This run uses the ASAP7 PDK with modified .lib files. The gates' delay, capacitance and power values were changed, so the results differ from those of the original ASAP7. The other PDK files (.lef, .gds, wire RC) are unchanged.

$ cat config.mk
export PLATFORM = asap7
export DESIGN_NAME = move_entry_ctrl
export DESIGN_NICKNAME = d
export VERILOG_FILES = /design/src/rtl/move_entry_ctrl.sv
export SDC_FILE = /design/constraint.sdc
export NUM_CORES = 1
export LEC_CHECK = 0
export ABC_AREA = 1
export BUFFER_PORTS_ARGS = -buffer_cell BUFx3_ASAP7_75t_R
export CAP_MARGIN = 40
export CORE_MARGIN = 1
export CORE_UTILIZATION = 55
export CORNER = TC
export DETAILED_ROUTE_END_ITERATION = 8
export PLACE_DENSITY = 0.81
export SLEW_MARGIN = 20
export SYNTH_ARGS = -nofsm -noshare
export SYNTH_HDL_FRONTEND = slang
export SYNTH_SLANG_ARGS = --single-unit
export TC_NLDM_LIB_FILES = /design/modified/asap7sc7p5t_AO_RVT_TT_nldm_211120.lib /design/modified/asap7sc7p5t_INVBUF_RVT_TT_nldm_220122.lib /design/modified/asap7sc7p5t_OA_RVT_TT_nldm_211120.lib /design/modified/asap7sc7p5t_SIMPLE_RVT_TT_nldm_211120.lib /design/modified/asap7sc7p5t_SEQ_RVT_TT_nldm_220123.lib
$ cat constraint.sdc
# times in ps, capacitances in fF
create_clock -name clk -period 219 [get_ports clk]
set_input_delay 21.9 -clock clk [delete_from_list [all_inputs] [get_ports clk]]
set_output_delay 21.9 -clock clk [all_outputs]
set_load 5 [all_outputs]
$ cat src/rtl/move_entry_ctrl.sv
// move_entry_ctrl: keypad move-entry sequencer (X digit, Y digit, confirm/pass) with editing and inactivity timeout.
// Ports: clk/rst_n (async active-low); start requests an entry; kb_en/key_index/key_valid/key_ready
// talk to the keypad scanner; move_x/move_y/move_pass/move_valid/move_ready present the finished move;
// busy, stage and timeout are status outputs. All outputs come from registered state only.
module move_entry_ctrl #(
  parameter int BOARD_SIZE     = 9,
  parameter int TIMEOUT_CYCLES = 0,
  parameter int CNT_W          = 32
) (
  input  logic       clk,
  input  logic       rst_n,
  input  logic       start,
  output logic       kb_en,
  input  logic [3:0] key_index,
  input  logic       key_valid,
  output logic       key_ready,
  output logic [3:0] move_x,
  output logic [3:0] move_y,
  output logic       move_pass,
  output logic       move_valid,
  input  logic       move_ready,
  output logic       busy,
  output logic [1:0] stage,
  output logic       timeout
);
  typedef enum logic [2:0] {IDLE, GET_X, GET_Y, CONFIRM, OUTPUT} state_t;
  localparam logic [3:0] BS = 4'(BOARD_SIZE);
  localparam logic [CNT_W-1:0] LAST = CNT_W'(TIMEOUT_CYCLES - 1);
  state_t state, state_nxt;
  logic [3:0] x_nxt, y_nxt;
  logic pass_nxt, to_nxt, active, acc, digit, expire;
  logic [CNT_W-1:0] cnt, cnt_nxt;
  assign active     = state inside {GET_X, GET_Y, CONFIRM};
  assign kb_en      = active;
  assign key_ready  = active;
  assign move_valid = state == OUTPUT;
  assign busy       = state != IDLE;
  assign stage      = state == GET_X ? 2'd1 : state == GET_Y ? 2'd2 : state == CONFIRM ? 2'd3 : 2'd0;
  assign acc        = key_valid && active;
  // codes below BOARD_SIZE are digits; BOARD_SIZE <= 12 keeps them disjoint from the command codes
  assign digit      = key_index < BS;
  // an accepted key in the expiry cycle wins, so expiry requires !acc
  assign expire     = TIMEOUT_CYCLES > 0 && active && !acc && cnt == LAST;
  always_comb begin
    state_nxt = state;
    x_nxt     = move_x;
    y_nxt     = move_y;
    pass_nxt  = move_pass;
    to_nxt    = 1'b0;
    cnt_nxt   = acc ? '0 : active ? cnt + CNT_W'(1) : cnt;
    case (state)
      IDLE: if (start) begin
        state_nxt = GET_X;
        x_nxt     = '0;
        y_nxt     = '0;
        pass_nxt  = 1'b0;
        cnt_nxt   = '0;
      end
      GET_X: if (acc) begin
        if (digit) begin
          x_nxt     = key_index;
          state_nxt = GET_Y;
        end else if (key_index == 4'd14) begin
          pass_nxt  = 1'b1;
          state_nxt = OUTPUT;
        end
      end
      GET_Y: if (acc) begin
        if (digit) begin
          y_nxt     = key_index;
          state_nxt = CONFIRM;
        end else if (key_index == 4'd12 || key_index == 4'd13) begin
          state_nxt = GET_X;
        end else if (key_index == 4'd14) begin
          pass_nxt  = 1'b1;
          state_nxt = OUTPUT;
        end
      end
      CONFIRM: if (acc && !digit) begin
        if (key_index == 4'd15) begin
          state_nxt = OUTPUT;
        end else if (key_index == 4'd12) begin
          state_nxt = GET_Y;
        end else if (key_index == 4'd13) begin
          state_nxt = GET_X;
        end else if (key_index == 4'd14) begin
          pass_nxt  = 1'b1;
          state_nxt = OUTPUT;
        end
      end
      OUTPUT: if (move_ready) state_nxt = IDLE;
      default: state_nxt = IDLE;
    endcase
    if (expire) begin
      state_nxt = IDLE;
      x_nxt     = '0;
      y_nxt     = '0;
      pass_nxt  = 1'b0;
      cnt_nxt   = '0;
      to_nxt    = 1'b1;
    end
  end
  always_ff @(posedge clk or negedge rst_n) begin
    if (!rst_n) begin
      state     <= IDLE;
      move_x    <= '0;
      move_y    <= '0;
      move_pass <= 1'b0;
      cnt       <= '0;
      timeout   <= 1'b0;
    end else begin
      state     <= state_nxt;
      move_x    <= x_nxt;
      move_y    <= y_nxt;
      move_pass <= pass_nxt;
      cnt       <= cnt_nxt;
      timeout   <= to_nxt;
    end
  end
endmodule
$ cat asap7_excerpts/config.mk
# Some lines of asap7/config.mk
# The design's config.mk overrides what is set with ?=.
export DONT_USE_CELLS          = *x1p*_ASAP7* *xp*_ASAP7*
export DONT_USE_CELLS          += SDF* ICG*
export IO_PLACER_H             ?= M4
export IO_PLACER_V             ?= M5
export PLACE_DENSITY ?= 0.60
export MIN_ROUTING_LAYER       ?= M2
export MIN_CLK_ROUTING_LAYER   ?= M4
export MAX_ROUTING_LAYER       ?= M7
$ cat asap7_excerpts/tech.lef
# Some lines of asap7/lef/asap7_tech_1x_201209.lef
LAYER M1
  TYPE ROUTING ;
  DIRECTION VERTICAL ;
  PITCH 0.036 ;
  WIDTH 0.018 ;
END M1
LAYER M2
  TYPE ROUTING ;
  DIRECTION HORIZONTAL ;
  WIDTH 0.018 ;
  PITCH 0.045 0.036 ;
END M2
LAYER M3
  TYPE ROUTING ;
  DIRECTION VERTICAL ;
  PITCH 0.036 ;
  WIDTH 0.018 ;
END M3
LAYER M4
  TYPE ROUTING ;
  DIRECTION HORIZONTAL ;
  PITCH 0.048 ;
  WIDTH 0.024 ;
END M4
LAYER M5
  TYPE ROUTING ;
  DIRECTION VERTICAL ;
  PITCH 0.048 ;
  WIDTH 0.024 ;
END M5
LAYER M6
  TYPE ROUTING ;
  DIRECTION HORIZONTAL ;
  PITCH 0.064 ;
  WIDTH 0.032 ;
END M6
LAYER M7
  TYPE ROUTING ;
  DIRECTION VERTICAL ;
  PITCH 0.064 ;
  WIDTH 0.032 ;
  TYPE ROUTING ;
  DIRECTION VERTICAL ;
END M7
# Some lines of asap7/lef/asap7sc7p5t_28_R_1x_220121a.lef
SITE asap7sc7p5t
  CLASS CORE ;
  SIZE 0.054 BY 0.270 ;
END asap7sc7p5t
$ cat asap7_excerpts/setRC.tcl
# Some lines of asap7/setRC.tcl
# kohm/um and fF/um, for estimates until the routed wires are extracted.
set_layer_rc -layer M2 -resistance 4.62311E-02 -capacitance 1.84542E-01
set_layer_rc -layer M3 -resistance 3.63251E-02 -capacitance 1.53955E-01
set_layer_rc -layer M4 -resistance 2.03083E-02 -capacitance 1.89434E-01
set_layer_rc -layer M5 -resistance 1.93005E-02 -capacitance 1.71593E-01
set_layer_rc -layer M6 -resistance 1.18619E-02 -capacitance 1.76146E-01
set_layer_rc -layer M7 -resistance 1.25311E-02 -capacitance 1.47030E-01
set_wire_rc -signal -resistance 3.23151E-02 -capacitance 1.73323E-01
set_wire_rc -clock -resistance 5.13971E-02 -capacitance 1.44549E-01
$ cat asap7_excerpts/modified/cells.lib
/* modified .lib (not the original values) */
/* An excerpt, not the whole library; the values are the modified ones that the flow read. Cells:
   for some kinds of gate, the type with the most instances after synthesis of the first run. Some
   cells of the worst setup path after synthesis of the first run are included. Delay tables are
   given for some arcs of that path, cut to the rows and columns near its slews and loads. Where
   several tables fit an arc's edges, the slowest sets its delay; tables that set no delay on this
   path are left out. The other tables are samples, cut to their first index points. Units and
   nominal conditions, the same in each file, are given once. Other cells, attributes and tables are
   omitted. */
/* /design/modified/asap7sc7p5t_AO_RVT_TT_nldm_211120.lib (modified) */
library (asap7sc7p5t_AO_RVT_TT_nldm_211120) {
  delay_model : table_lookup;
  capacitive_load_unit (1,ff);
  leakage_power_unit : "1pW";
  time_unit : "1ps";
  voltage_unit : "1V";
  input_threshold_pct_fall : 50;
  input_threshold_pct_rise : 50;
  nom_voltage : 0.7;
  output_threshold_pct_fall : 50;
  output_threshold_pct_rise : 50;
  slew_lower_threshold_pct_fall : 10;
  slew_lower_threshold_pct_rise : 10;
  slew_upper_threshold_pct_fall : 90;
  slew_upper_threshold_pct_rise : 90;
  lu_table_template (delay_template_7x7_x1) {
    variable_1 : input_net_transition;
    variable_2 : total_output_net_capacitance;
  }
  cell (AO21x1_ASAP7_75t_R) {
    area : 0.08748;
    leakage_power () {
      value : 201.413;
    }
    pin (Y) {
      direction : output;
      function : "(A1 * A2) + (B)";
      timing () {
        related_pin : "A1";
        timing_sense : positive_unate;
        timing_type : combinational;
        cell_rise (delay_template_7x7_x1) {
          index_1 ("5, 10");
          index_2 ("0.72, 1.44");
          values ( \
            "11.2751, 13.4881", \
            "12.0243, 14.2362" \
          );
        }
      }
    }
    pin (A1) {
      direction : input;
      capacitance : 0.561585;
    }
    pin (A2) {
      direction : input;
      capacitance : 0.57572;
    }
    pin (B) {
      direction : input;
      capacitance : 0.576444;
    }
  }
}
/* /design/modified/asap7sc7p5t_INVBUF_RVT_TT_nldm_220122.lib (modified) */
library (asap7sc7p5t_INVBUF_RVT_TT_nldm_211120) {
  lu_table_template (delay_template_7x7_x1) {
    variable_1 : input_net_transition;
    variable_2 : total_output_net_capacitance;
  }
  cell (BUFx12f_ASAP7_75t_R) {
    area : 0.26244;
    pin (Y) {
      direction : output;
      function : "A";
      timing () {
        related_pin : "A";
        timing_sense : positive_unate;
        timing_type : combinational;
        cell_fall (delay_template_7x7_x1) {
          index_1 ("20, 40");
          index_2 ("11.52, 23.04, 46.08");
          values ( \
            "15.1078, 17.5835, 21.988", \
            "18.9157, 21.4598, 25.9081" \
          );
        }
      }
    }
    pin (A) {
      direction : input;
      capacitance : 2.53031;
    }
  }
  cell (BUFx2_ASAP7_75t_R) {
    area : 0.0729;
    leakage_power () {
      value : 174.625;
    }
    pin (Y) {
      direction : output;
      function : "A";
    }
    pin (A) {
      direction : input;
      capacitance : 0.577021;
    }
  }
  cell (INVx1_ASAP7_75t_R) {
    area : 0.04374;
    leakage_power () {
      value : 82.8773;
    }
    pin (Y) {
      direction : output;
      function : "!A";
      timing () {
        related_pin : "A";
        timing_sense : negative_unate;
        timing_type : combinational;
        cell_rise (delay_template_7x7_x1) {
          index_1 ("5, 10, 20");
          index_2 ("0.72, 1.44");
          values ( \
            "4.90408, 6.98729", \
            "6.17655, 8.24729", \
            "8.23117, 10.8407" \
          );
        }
      }
    }
    pin (A) {
      direction : input;
      capacitance : 0.619928;
    }
  }
}
/* /design/modified/asap7sc7p5t_OA_RVT_TT_nldm_211120.lib (modified) */
library (asap7sc7p5t_OA_RVT_TT_nldm_211120) {
  lu_table_template (delay_template_7x7_x1) {
    variable_1 : input_net_transition;
    variable_2 : total_output_net_capacitance;
  }
  power_lut_template (power_template_7x7_x1) {
    variable_1 : input_transition_time;
    variable_2 : total_output_net_capacitance;
  }
  cell (OAI21x1_ASAP7_75t_R) {
    area : 0.11664;
    leakage_power () {
      value : 145.688;
    }
    pin (Y) {
      direction : output;
      function : "(!A1 * !A2) + (!B)";
      timing () {
        related_pin : "B";
        timing_sense : negative_unate;
        timing_type : combinational;
        when : "(!A1 * A2)";
        cell_rise (delay_template_7x7_x1) {
          index_1 ("5, 10, 20, 40");
          index_2 ("0.72, 1.44");
          values ( \
            "4.17742, 5.24096", \
            "5.3978, 6.55001", \
            "7.14288, 8.71631", \
            "9.50172, 11.7433" \
          );
        }
      }
      internal_power () {
        related_pin : "B";
        when : "(!A1 * A2)";
        rise_power (power_template_7x7_x1) {
          index_1 ("5, 10");
          index_2 ("0.72, 1.44, 2.88");
          values ( \
            "0.370617, 0.374598, 0.380994", \
            "0.359822, 0.367031, 0.369652" \
          );
        }
      }
    }
    pin (A1) {
      direction : input;
      capacitance : 1.03453;
    }
    pin (A2) {
      direction : input;
      capacitance : 0.885822;
    }
    pin (B) {
      direction : input;
      capacitance : 1.16314;
    }
  }
  cell (OAI22x1_ASAP7_75t_R) {
    area : 0.1458;
    pin (Y) {
      direction : output;
      function : "(!A1 * !A2) + (!B1 * !B2)";
      timing () {
        related_pin : "B2";
        timing_sense : negative_unate;
        timing_type : combinational;
        when : "(A1 * !A2 * !B1)";
        cell_fall (delay_template_7x7_x1) {
          index_1 ("40, 80");
          index_2 ("2.88, 5.76");
          values ( \
            "16.5169, 22.9317", \
            "20.9593, 28.3849" \
          );
        }
      }
    }
    pin (A1) {
      direction : input;
      capacitance : 0.995351;
    }
    pin (A2) {
      direction : input;
      capacitance : 1.12363;
    }
    pin (B1) {
      direction : input;
      capacitance : 0.910236;
    }
    pin (B2) {
      direction : input;
      capacitance : 1.04326;
    }
  }
}
/* /design/modified/asap7sc7p5t_SIMPLE_RVT_TT_nldm_211120.lib (modified) */
library (asap7sc7p5t_SIMPLE_RVT_TT_nldm_211120) {
  lu_table_template (delay_template_7x7_x1) {
    variable_1 : input_net_transition;
    variable_2 : total_output_net_capacitance;
  }
  power_lut_template (power_template_7x7_x1) {
    variable_1 : input_transition_time;
    variable_2 : total_output_net_capacitance;
  }
  cell (AND3x4_ASAP7_75t_R) {
    area : 0.20412;
    leakage_power () {
      value : 412.075;
    }
    pin (Y) {
      direction : output;
      function : "(A * B * C)";
      timing () {
        related_pin : "A";
        timing_sense : positive_unate;
        timing_type : combinational;
        cell_rise (delay_template_7x7_x1) {
          index_1 ("5, 10");
          index_2 ("2.88, 5.76");
          values ( \
            "24.5386, 28.6385", \
            "25.9921, 29.9378" \
          );
        }
      }
    }
    pin (A) {
      direction : input;
      capacitance : 1.01481;
    }
    pin (B) {
      direction : input;
      capacitance : 0.9719;
    }
    pin (C) {
      direction : input;
      capacitance : 1.00449;
    }
  }
  cell (NAND2x1_ASAP7_75t_R) {
    area : 0.08748;
    leakage_power () {
      value : 165.136;
    }
    pin (Y) {
      direction : output;
      function : "(!A) + (!B)";
      timing () {
        related_pin : "B";
        timing_sense : negative_unate;
        timing_type : combinational;
        cell_fall (delay_template_7x7_x1) {
          index_1 ("20, 40, 80");
          index_2 ("0.72, 1.44");
          values ( \
            "9.19422, 11.7979", \
            "11.6133, 15.2093", \
            "14.383, 19.2491" \
          );
        }
      }
      internal_power () {
        related_pin : "B";
        rise_power (power_template_7x7_x1) {
          index_1 ("5, 10");
          index_2 ("0.72, 1.44");
          values ( \
            "0.211346, 0.219753", \
            "0.203031, 0.209618" \
          );
        }
      }
    }
    pin (A) {
      direction : input;
      capacitance : 0.910968;
    }
    pin (B) {
      direction : input;
      capacitance : 0.911105;
    }
  }
  cell (NAND3x1_ASAP7_75t_R) {
    area : 0.16038;
    pin (Y) {
      direction : output;
      function : "(!A) + (!B) + (!C)";
      timing () {
        related_pin : "C";
        timing_sense : negative_unate;
        timing_type : combinational;
        cell_rise (delay_template_7x7_x1) {
          index_1 ("5, 10");
          index_2 ("5.76, 11.52");
          values ( \
            "31.3443, 51.9947", \
            "32.9365, 53.5872" \
          );
        }
      }
    }
    pin (A) {
      direction : input;
      capacitance : 1.19009;
    }
    pin (B) {
      direction : input;
      capacitance : 1.1595;
    }
    pin (C) {
      direction : input;
      capacitance : 1.11136;
    }
  }
  cell (NOR2x1_ASAP7_75t_R) {
    area : 0.08748;
    leakage_power () {
      value : 122.274;
    }
    pin (Y) {
      direction : output;
      function : "(!A * !B)";
    }
    pin (A) {
      direction : input;
      capacitance : 1.12152;
    }
    pin (B) {
      direction : input;
      capacitance : 1.13924;
    }
  }
  cell (NOR3x1_ASAP7_75t_R) {
    area : 0.16038;
    pin (Y) {
      direction : output;
      function : "(!A * !B * !C)";
      timing () {
        related_pin : "A";
        timing_sense : negative_unate;
        timing_type : combinational;
        cell_rise (delay_template_7x7_x1) {
          index_1 ("10, 20, 40");
          index_2 ("1.44, 2.88, 5.76");
          values ( \
            "12.4942, 17.7939, 28.3037", \
            "15.1231, 20.4453, 31.0241", \
            "18.873, 25.6609, 36.5982" \
          );
        }
      }
    }
    pin (A) {
      direction : input;
      capacitance : 1.47374;
    }
    pin (B) {
      direction : input;
      capacitance : 1.4316;
    }
    pin (C) {
      direction : input;
      capacitance : 1.38342;
    }
  }
  cell (OR2x6_ASAP7_75t_R) {
    area : 0.17496;
    leakage_power () {
      value : 668.014;
    }
    pin (Y) {
      direction : output;
      function : "(A) + (B)";
      timing () {
        related_pin : "A";
        timing_sense : positive_unate;
        timing_type : combinational;
        cell_rise (delay_template_7x7_x1) {
          index_1 ("5, 10, 20");
          index_2 ("2.88, 5.76, 11.52");
          values ( \
            "15.369, 17.5188, 21.1562", \
            "16.6894, 18.8353, 22.4662", \
            "19.5123, 21.639, 25.2388" \
          );
        }
      }
    }
    pin (A) {
      direction : input;
      capacitance : 0.904916;
    }
    pin (B) {
      direction : input;
      capacitance : 0.892599;
    }
  }
  cell (TIEHIx1_ASAP7_75t_R) {
    area : 0.04374;
    leakage_power () {
      value : 0.903138;
    }
    pin (H) {
      direction : output;
      function : "1";
    }
  }
}
/* /design/modified/asap7sc7p5t_SEQ_RVT_TT_nldm_220123.lib (modified) */
library (asap7sc7p5t_SEQ_RVT_TT_nldm_220123) {
  lu_table_template (delay_template_7x7) {
    variable_1 : input_net_transition;
    variable_2 : total_output_net_capacitance;
  }
  power_lut_template (passive_power_template_7x1) {
    variable_1 : input_transition_time;
  }
  cell (DFFASRHQNx1_ASAP7_75t_R) {
    area : 0.37908;
    leakage_power () {
      value : 343.38;
    }
    pin (QN) {
      direction : output;
      function : "IQN";
      timing () {
        related_pin : "CLK";
        timing_sense : non_unate;
        timing_type : rising_edge;
        cell_fall (delay_template_7x7) {
          index_1 ("5, 10");
          index_2 ("0.72, 1.44, 2.88");
          values ( \
            "42.3762, 47.0877, 54.445", \
            "43.7625, 48.4849, 55.8458" \
          );
        }
      }
    }
    pin (CLK) {
      direction : input;
      capacitance : 0.546221;
      internal_power () {
        when : "(!D * !RESETN * !SETN * !QN)";
        rise_power (passive_power_template_7x1) {
          index_1 ("5, 10");
          values ( \
            "0.304396, 0.301083" \
          );
        }
      }
    }
    pin (D) {
      direction : input;
      capacitance : 0.662781;
    }
    pin (RESETN) {
      direction : input;
      capacitance : 0.872952;
    }
    pin (SETN) {
      direction : input;
      capacitance : 1.27375;
    }
    ff (IQN,IQNN) {
      clear : "!SETN";
      clocked_on : "CLK";
      next_state : "!D";
      preset : "!RESETN";
    }
  }
}
The following results are with the modified .lib, not the original.
======== Word-level counts from Yosys, hierarchy flattened ========
Index checks and enable logic that the tools add are counted.
word-level totals
  register bits ........................... 12
  word-level logic and storage cells ...... 73
  output and inout bits ................... 16
operators by class
  reductions and logical operators ........ 14
  order comparisons ....................... 1
  eq/ne operators ......................... 21
  multiplexer cells ....................... 33
operators with widths
  kind                number
  $mux 3              12
  $ne 2x2->1 const B  11
  $eq 4x4->1 const B  4
  $pmux 4 s2          2
  $pmux 3 s5          1
  $mux 4              3
  $mux 1              11
  $reduce_and 11->1   1
  $reduce_and 4->1    2
  $eq 3x2->1 const B  2
  $mux 2              3
  $reduce_bool 3->1   2
  $reduce_and 5->1    1
  $lt 4x4->1 const B  1
  $ne 2x1->1 const B  2
  $pmux 1 s4          1
  $reduce_bool 2->1   2
  $reduce_bool 4->1   1
  $eq 3x1->1 const B  1
  $eq 3x3->1 const B  1
  $logic_not 3->1     1
  $logic_and 1x1->1   2
  $logic_not 1->1     1
  $logic_or 1x1->1    1

======== Longest topological paths before layout ========
Gate-level depths: netlist of the first run.
  depth after elaboration ................. 7
  depth in mapped cells ................... 8

======== Worst setup path before layout of the first run ========
Ideal clock, no wire load.
  path kind ............................... flip-flop to flip-flop
  start point ............................. reg state[1]
  end point ............................... reg move_x[0]
  path slack .............................. 34.2 ps
  cell stages (with the launch flop) ...... 7
  arrival time ............................ 167.1 ps
  library setup time ...................... 17.7 ps
  cells stage by stage .................... DFFASRHQNx1 > BUFx12f > NAND3x1 > OAI22x1 > NOR3x1 > NAND2x1 > OAI21x1
between the ends
  cells in the longest elaborated chain, start to end .. 5
  elaborated cells between the ends (all ways) .. 12
  classes of those cells .................. eq/ne (6); mux (1); reduce/logical (5)
RTL lines
  what                                      RTL line  source
  from (decl)                               29        state_t state, state_nxt;
  from (signal assigned)                    112       state <= state_nxt;
  $eq 3x1->1 or $eq 3x2->1 (tied branches)  33, 51
  $reduce_bool 3->1                         33        assign active = state inside {GET_X, GET_Y, CONFIRM};
  $logic_and 1x1->1                         39        assign acc = key_valid && active;
  $ne 2x2->1 (no source line)               --
  $reduce_and 4->1 (no source line)         --
  to (signal assigned)                      113       move_x <= x_nxt;
  to (decl)                                 17        output logic [3:0] move_x,
Parallel ways exist; a longest one is shown, timed or not.
A chain may end at the register's enable or synchronous reset.

======== Final worst setup path of the first run ========
  start point ............................. reg state[1]
  end point ............................... reg move_y[2]
between the ends
  cells in the longest elaborated chain, start to end .. 5
  elaborated cells between the ends (all ways) .. 12
  classes of those cells .................. eq/ne (6); mux (1); reduce/logical (5)
RTL lines
  what                                RTL line  source
  $eq 3x1->1 (tied with other cells)  33
  $reduce_bool 3->1                   33
  $logic_and 1x1->1                   39
  $ne 2x2->1 (no source line)         --
  $reduce_and 4->1 (no source line)   --
  to (signal assigned)                114       move_y <= y_nxt;
  to (decl)                           18        output logic [3:0] move_y,
Parallel ways exist; a longest one is shown, timed or not.

======== Cells and area after synthesis of the first run, for the excerpt's cell types ========
cells by type
  cell              number  area of all instances (sq um)
  OAI21x1           22      2.566
  NAND2x1           20      1.750
  INVx1             18      0.787
  DFFASRHQNx1       12      4.549
  NOR2x1            7       0.612
  AO21x1            5       0.437
  NAND3x1           3       0.481
  BUFx2             3       0.219
  NOR3x1            2       0.321
  OAI22x1           2       0.292
  BUFx12f           1       0.262
  AND3x4            1       0.204
  OR2x6             1       0.175
  TIEHIx1           1       0.044
  other types (19)  28      3.587
  total             126     16.286

======== Worst setup path after synthesis of the first run, arc by arc ========
Ideal clock, no wire load.
launch
  path kind ............................... flip-flop to flip-flop
  launch clock arrival .................... 0.0 ps
arcs
  cell         arc        edges         input slew (ps)  fanout  load capacitance (fF)  cell delay (ps)
  DFFASRHQNx1  CLK -> QN  rise -> fall  0.0              1       2.53                   51.3
  BUFx12f      A -> Y     fall -> fall  28.9             7       12.37                  17.0
  NAND3x1      C -> Y     fall -> rise  8.4              2       6.04                   33.4
  OAI22x1      B2 -> Y    rise -> fall  59.2             3       3.83                   20.9
  NOR3x1       A -> Y     fall -> rise  25.6             4       3.64                   24.7
  NAND2x1      B -> Y     rise -> fall  37.7             1       1.16                   13.5
  OAI21x1      B -> Y     fall -> rise  15.7             1       0.66                   6.3
end of the path
  arrival time ............................ 167.1 ps
  required time ........................... 201.3 ps
  path slack .............................. 34.2 ps

The following results are with the modified .lib, not the original.
==> impl_metrics.toml, run 1 <==
[critical_path]
r2r_cells = 6
path_class = "flip-flop to flip-flop"
start_kind = "flip-flop"
r2r_end = "move_y[2]"
critPathArrivalTime_ps = 202
required_ps = 231
cp-end-kind = "flip-flop"
worstPathMaxFanout = 7
reg2reg_from = "state[1]"
crit_start = "state[1]"
r2r_slack_ps = 29

[clocking]
ctsLongestPathBuffers = 2
cts.clk_slew.worst_paths_ps = 17
cts_root_buf = "BUFx2"
cts_hold_buf = 2
clk_latency_ps = 26
htree_num_levels = 1
cts_tree = "done"
ctsResizeCount = 0
cts_sinks = 12
cts_buffers = 3
postCtsSetupRepairBufs = 0

[routing]
routed-wl-m3_um = 146
drtPass1Iterations = 2
route.m4.wl_um = 35
via_count = 1211
route.detailed.drc = 0
drtIter0Drc = 34
wl_per_cell_um = 1.50
drtAntennaViolNets = 0
wirelength_m2_um = 110
viasPerCell = 6.02
routed_wl_um = 301

[cells_and_area]
final_cell_area_um2 = 19.9
fin_cells = 201
drive_gt1_share_pct = 28.8
antenna_cells = 0
fin_nets = 173
syn2layout_area_growth_pct = 21.9
mostFrequentLayoutCell = "BUFx3"
utilization_pct = 71.7
layout_common_cells = "27 x BUFx3, 22 x OAI21x1, 20 x NAND2x1, 18 x INVx1"

[global_route]
gr-total-overflow = 0
grt_pass1_wl_um = 496
grt_pass1_vias = 1073
grt_usage_pct = 6.87
grt_max_degree = 13

[timing]
fin_skew_ps = 1.79
period_share_pct = 86.8
slew_headroom_pct = 83.5
tns_ps = 0
whs_ps = 10.5
worst_pin_slew_ps = 52.7
setup_viol = 0
period_minus_slack_ps = 190
rsz0062_at_grt = "false"
finalHoldViolations = 0
max_freq_ghz = 5.26
slew_violations = 0

[synthesis]
synth_seq_cells = 12
seq_area_frac_synth_pct = 27.9
syn_avg_cell_area_um2 = 0.129
synth_cell_types = 33
async_flop_share_pct = 100
synth_area_um2 = 16.3
syn_inst = 126
yosysWarnings = 1
synth-main-ff-cell = "DFFASRHQNx1"

[placed_design]
dpl.cell_count = 195
place_area_um2 = 19.4
gp_congestion = 0.494
hpwl_um = 249
io_buffers = 23

[floorplan]
pin_count = 25
die_y_um = 7.44
dieWidth_um = 7.44
die-area_um2 = 55.4
core_area_um2 = 27.7
row_count = 19
start_util_pct = 58.8

[min_path]
hold_class = "input pin to async pin"

[power_and_ir_drop]
ir_drop_v = 0.0170
cellLeakagePower_nw = 20.3
power_density_mw_per_mm2 = 32900

[flow_run]
maxCapViolations = 0

[status]
outcome = "completed"
[final cells by class]
cell class / instances / area [um^2]
tie: 13 / 0.569
tap: 38 / 1.11
clock buffer: 4 / 0.335
sequential: 12 / 4.55
timing repair buffer: 29 / 2.51
inverter: 22 / 1.21
fill: 152 / 7.84
multi-input combinational: 83 / 9.58
[per-layer routing]
metal,global-route usage (%),part of all wire (%),up-vias
M7,0,0,-
M6,0,0,0
M5,2.44,3.3,0
M4,2.17,12,13
M3,12.5,49,79
M2,16.6,37,654
M1,-,-,465
[synthesized netlist by cell type, types with 2 or more instances]
library cell	instances	area [um^2]
AO21x1	5	0.437
OAI21x1	22	2.57
NOR2x2	2	0.292
BUFx6f	2	0.292
DFFASRHQNx1	12	4.55
AOI21x1	4	0.467
NAND3x1	3	0.481
NAND2x1	20	1.75
INVx1	18	0.787
INVx8	2	0.292
BUFx2	3	0.219
AOI22x1	2	0.292
NOR2x1	7	0.612
AOI211x1	3	0.525
OAI22x1	2	0.292
NOR3x1	2	0.321
[sequential cells by signal, summed over array words and instances (netlist names)]
name       flops
state          3
move_pass      1
move_x         4
move_y         4
[where the power goes]
| part | internal [mW] | switching [mW] |
|---|---|---|
| clock | 0.0380 | 0.0257 |
| sequential | 0.0979 | 0.00919 |
| combinational | 0.196 | 0.286 |
| total | 0.332 | 0.321 |
[stage by stage]
| stage | setup WS [ps] | power (mW) |
|---|---|---|
| after global placement | 36.6 | 0.585 |
| after detailed placement | 33.0 | 0.589 |
| after floorplan | 34.2 | 0.501 |
| after global routing | 24.1 | 0.674 |
| after CTS | 31.4 | 0.655 |
| final | 28.9 | 0.653 |
[worst max-delay path by stage]
stage / endpoint / depth (start not counted)
2_1_floorplan: move_x[0] / 6
3_3_place_gp: state[1] / 8
3_5_place_dp: state[1] / 8
4_1_cts: move_y[3] / 6
5_1_grt: move_y[2] / 6
6_report: move_y[2] / 6
[critical path: stages, from the launching register on]
cell	delay [ps]
DFFASRHQNx1	46
BUFx3	22
NAND2x1	25
NOR2x1	23
AO22x2	26
OR2x6	24
OAI21x1	8
[kinds of logic after synthesis]
logic type	Yosys count	synth area share, %
simple gates	42	28.4
compound gates	41	30.4
flops	12	27.9
buf+inv	29	12.7
other cells	2	0.537
Power figures use the tool's default switching activity.
==> run 2, diff against run 1 <==
--- a/config.mk
+++ b/config.mk
@@ -13,6 +13,7 @@
 export CORNER = TC
 export DETAILED_ROUTE_END_ITERATION = 8
 export PLACE_DENSITY = 0.81
+export SETUP_SLACK_MARGIN = 40.0
 export SLEW_MARGIN = 20
 export SYNTH_ARGS = -nofsm -noshare
 export SYNTH_HDL_FRONTEND = slang
The following results are with the modified .lib, not the original.
==> impl_metrics.toml, run 2 (synthesis gave the netlist of run 1 again) <==
[timing]
fin_skew_ps = 2.28
period_share_pct = 80.9
tns_ps = 0
finalHoldViolations = 0
whs_ps = 9.95
rsz0062_at_grt = "true"
max_freq_ghz = 5.64
slew_headroom_pct = 82.7
period_minus_slack_ps = 177
slew_violations = 0
fin_ws_ps = 41.8
worst_pin_slew_ps = 55.3
setup_viol = 0

[cells_and_area]
mostFrequentLayoutCell = "BUFx3"
fin_cells = 217
final_cell_area_um2 = 22.1
antenna_cells = 0
layout_common_cells = "37 x BUFx3, 22 x OAI21x1, 18 x NAND2x1, 17 x INVx1"
largestRegisters = "move_x (4), move_y (4), state (3)"
utilization_pct = 79.8
drive_gt1_share_pct = 39.1
fin_nets = 189
syn2layout_area_growth_pct = 35.7

[routing]
wl_per_cell_um = 1.64
drtIter0Drc = 9
viasPerCell = 5.89
route.detailed.drc = 0
drtPass1Iterations = 2
drtAntennaViolNets = 0
routed_wl_um = 356
via_count = 1278

[critical_path]
worstPathMaxFanout = 5
r2r_end = "move_y[1]"
path_class = "flip-flop to flip-flop"
r2r_cells = 8
path_cells = "BUFx6f > INVx8 > NAND2x2 > NOR2x2 > AO21x2 > INVx3 > OR2x6 > OAI21x1"
required_ps = 232
r2r_slack_ps = 42
reg2reg_from = "state[1]"
cpPeakStageDelay_ps = 50
critPathArrivalTime_ps = 190
crit_slowest_cell = "DFFASRHQNx1"
cp-end-kind = "flip-flop"
start_kind = "flip-flop"

[min_path]
hold_class = "input pin to async pin"

[power_and_ir_drop]
ir_drop_v = 0.0209
cellLeakagePower_nw = 24.8
p_total_mw = 0.797
power_density_mw_per_mm2 = 36100

[clocking]
cts_tree = "done"
htree_num_levels = 1
ctsLongestPathBuffers = 2
cts.clk_slew.worst_paths_ps = 17
cts_root_buf = "BUFx2"
cts_sinks = 12
clk_latency_ps = 27
cts_buffers = 3

[placed_design]
io_buffers = 23
gp_congestion = 0.502
hpwl_um = 256
place_area_um2 = 19.4
dpl.cell_count = 194
place_ws_ps = 27.1

[floorplan]
row_count = 19
core_area_um2 = 27.7
die-area_um2 = 55.4
dieWidth_um = 7.44
start_util_pct = 58.8
die_y_um = 7.44
pin_count = 25

[status]
outcome = "completed"

[flow_run]
maxCapViolations = 0

[global_route]
gr-total-overflow = 0
grt_usage_pct = 8.05
grt_pass1_vias = 1201
grt_max_degree = 13
grt_pass1_wl_um = 566
run 2: worst max-delay path by stage:
| stage | start | cells past startpoint | slack, ps | to |
|---|---|---|---|---|
| 6_report | state[1] | 8 | 42 | move_y[1] |
| 5_1_grt | state[1] | 8 | 38 | move_y[1] |
| 4_1_cts | state[1] | 8 | 41 | state[0] |
| 3_5_place_dp | state[1] | 7 | 27 | move_y[3] |
| 3_3_place_gp | state[1] | 7 | 32 | move_y[0] |
| 2_1_floorplan | state[1] | 7 | 40 | move_y[0] |
run 2: power breakdown:
group / internal, mW / total [mW] / switching [mW]
logic: 0.303 / 0.625 / 0.322
clock network: 0.0380 / 0.0638 / 0.0258
registers: 0.0979 / 0.108 / 0.0101
run 2: cell type report:
type | instances | area, um^2
clock buffers | 4 | 0.335
fillers | 140 | 5.60
flip-flops and latches | 12 | 4.55
repair buffers | 45 | 4.23
well taps | 38 | 1.11
tie cells | 13 | 0.569
multi-input cells | 83 | 10.1
inverters | 22 | 1.24
run 2: critical path, delay by kind of cell, from the launching register on:
kind / cells / cell delay (ps)
compound gates: 2 / 28
flops: 1 / 50
buf+inv: 3 / 31
simple gates: 3 / 50
run 2: what timing repair did:
item                                    4_1_cts  5_1_grt
setup buffers                                 8        9
endpoints found under the hold margin        12        0
endpoints found under the setup margin       12       11
pin swaps                                     6        9
resized for setup                             8        6
hold buffers                                  2        0
run 2: routing by layer:
| layer | GRT usage [%] | routed length, um |
|---|---|---|
| M7 | 0 | 0 |
| M3 | 15.4 | 181 |
| M6 | 0 | 0 |
| M2 | 17.7 | 119 |
| M5 | 4.29 | 17 |
| M4 | 2.10 | 37 |
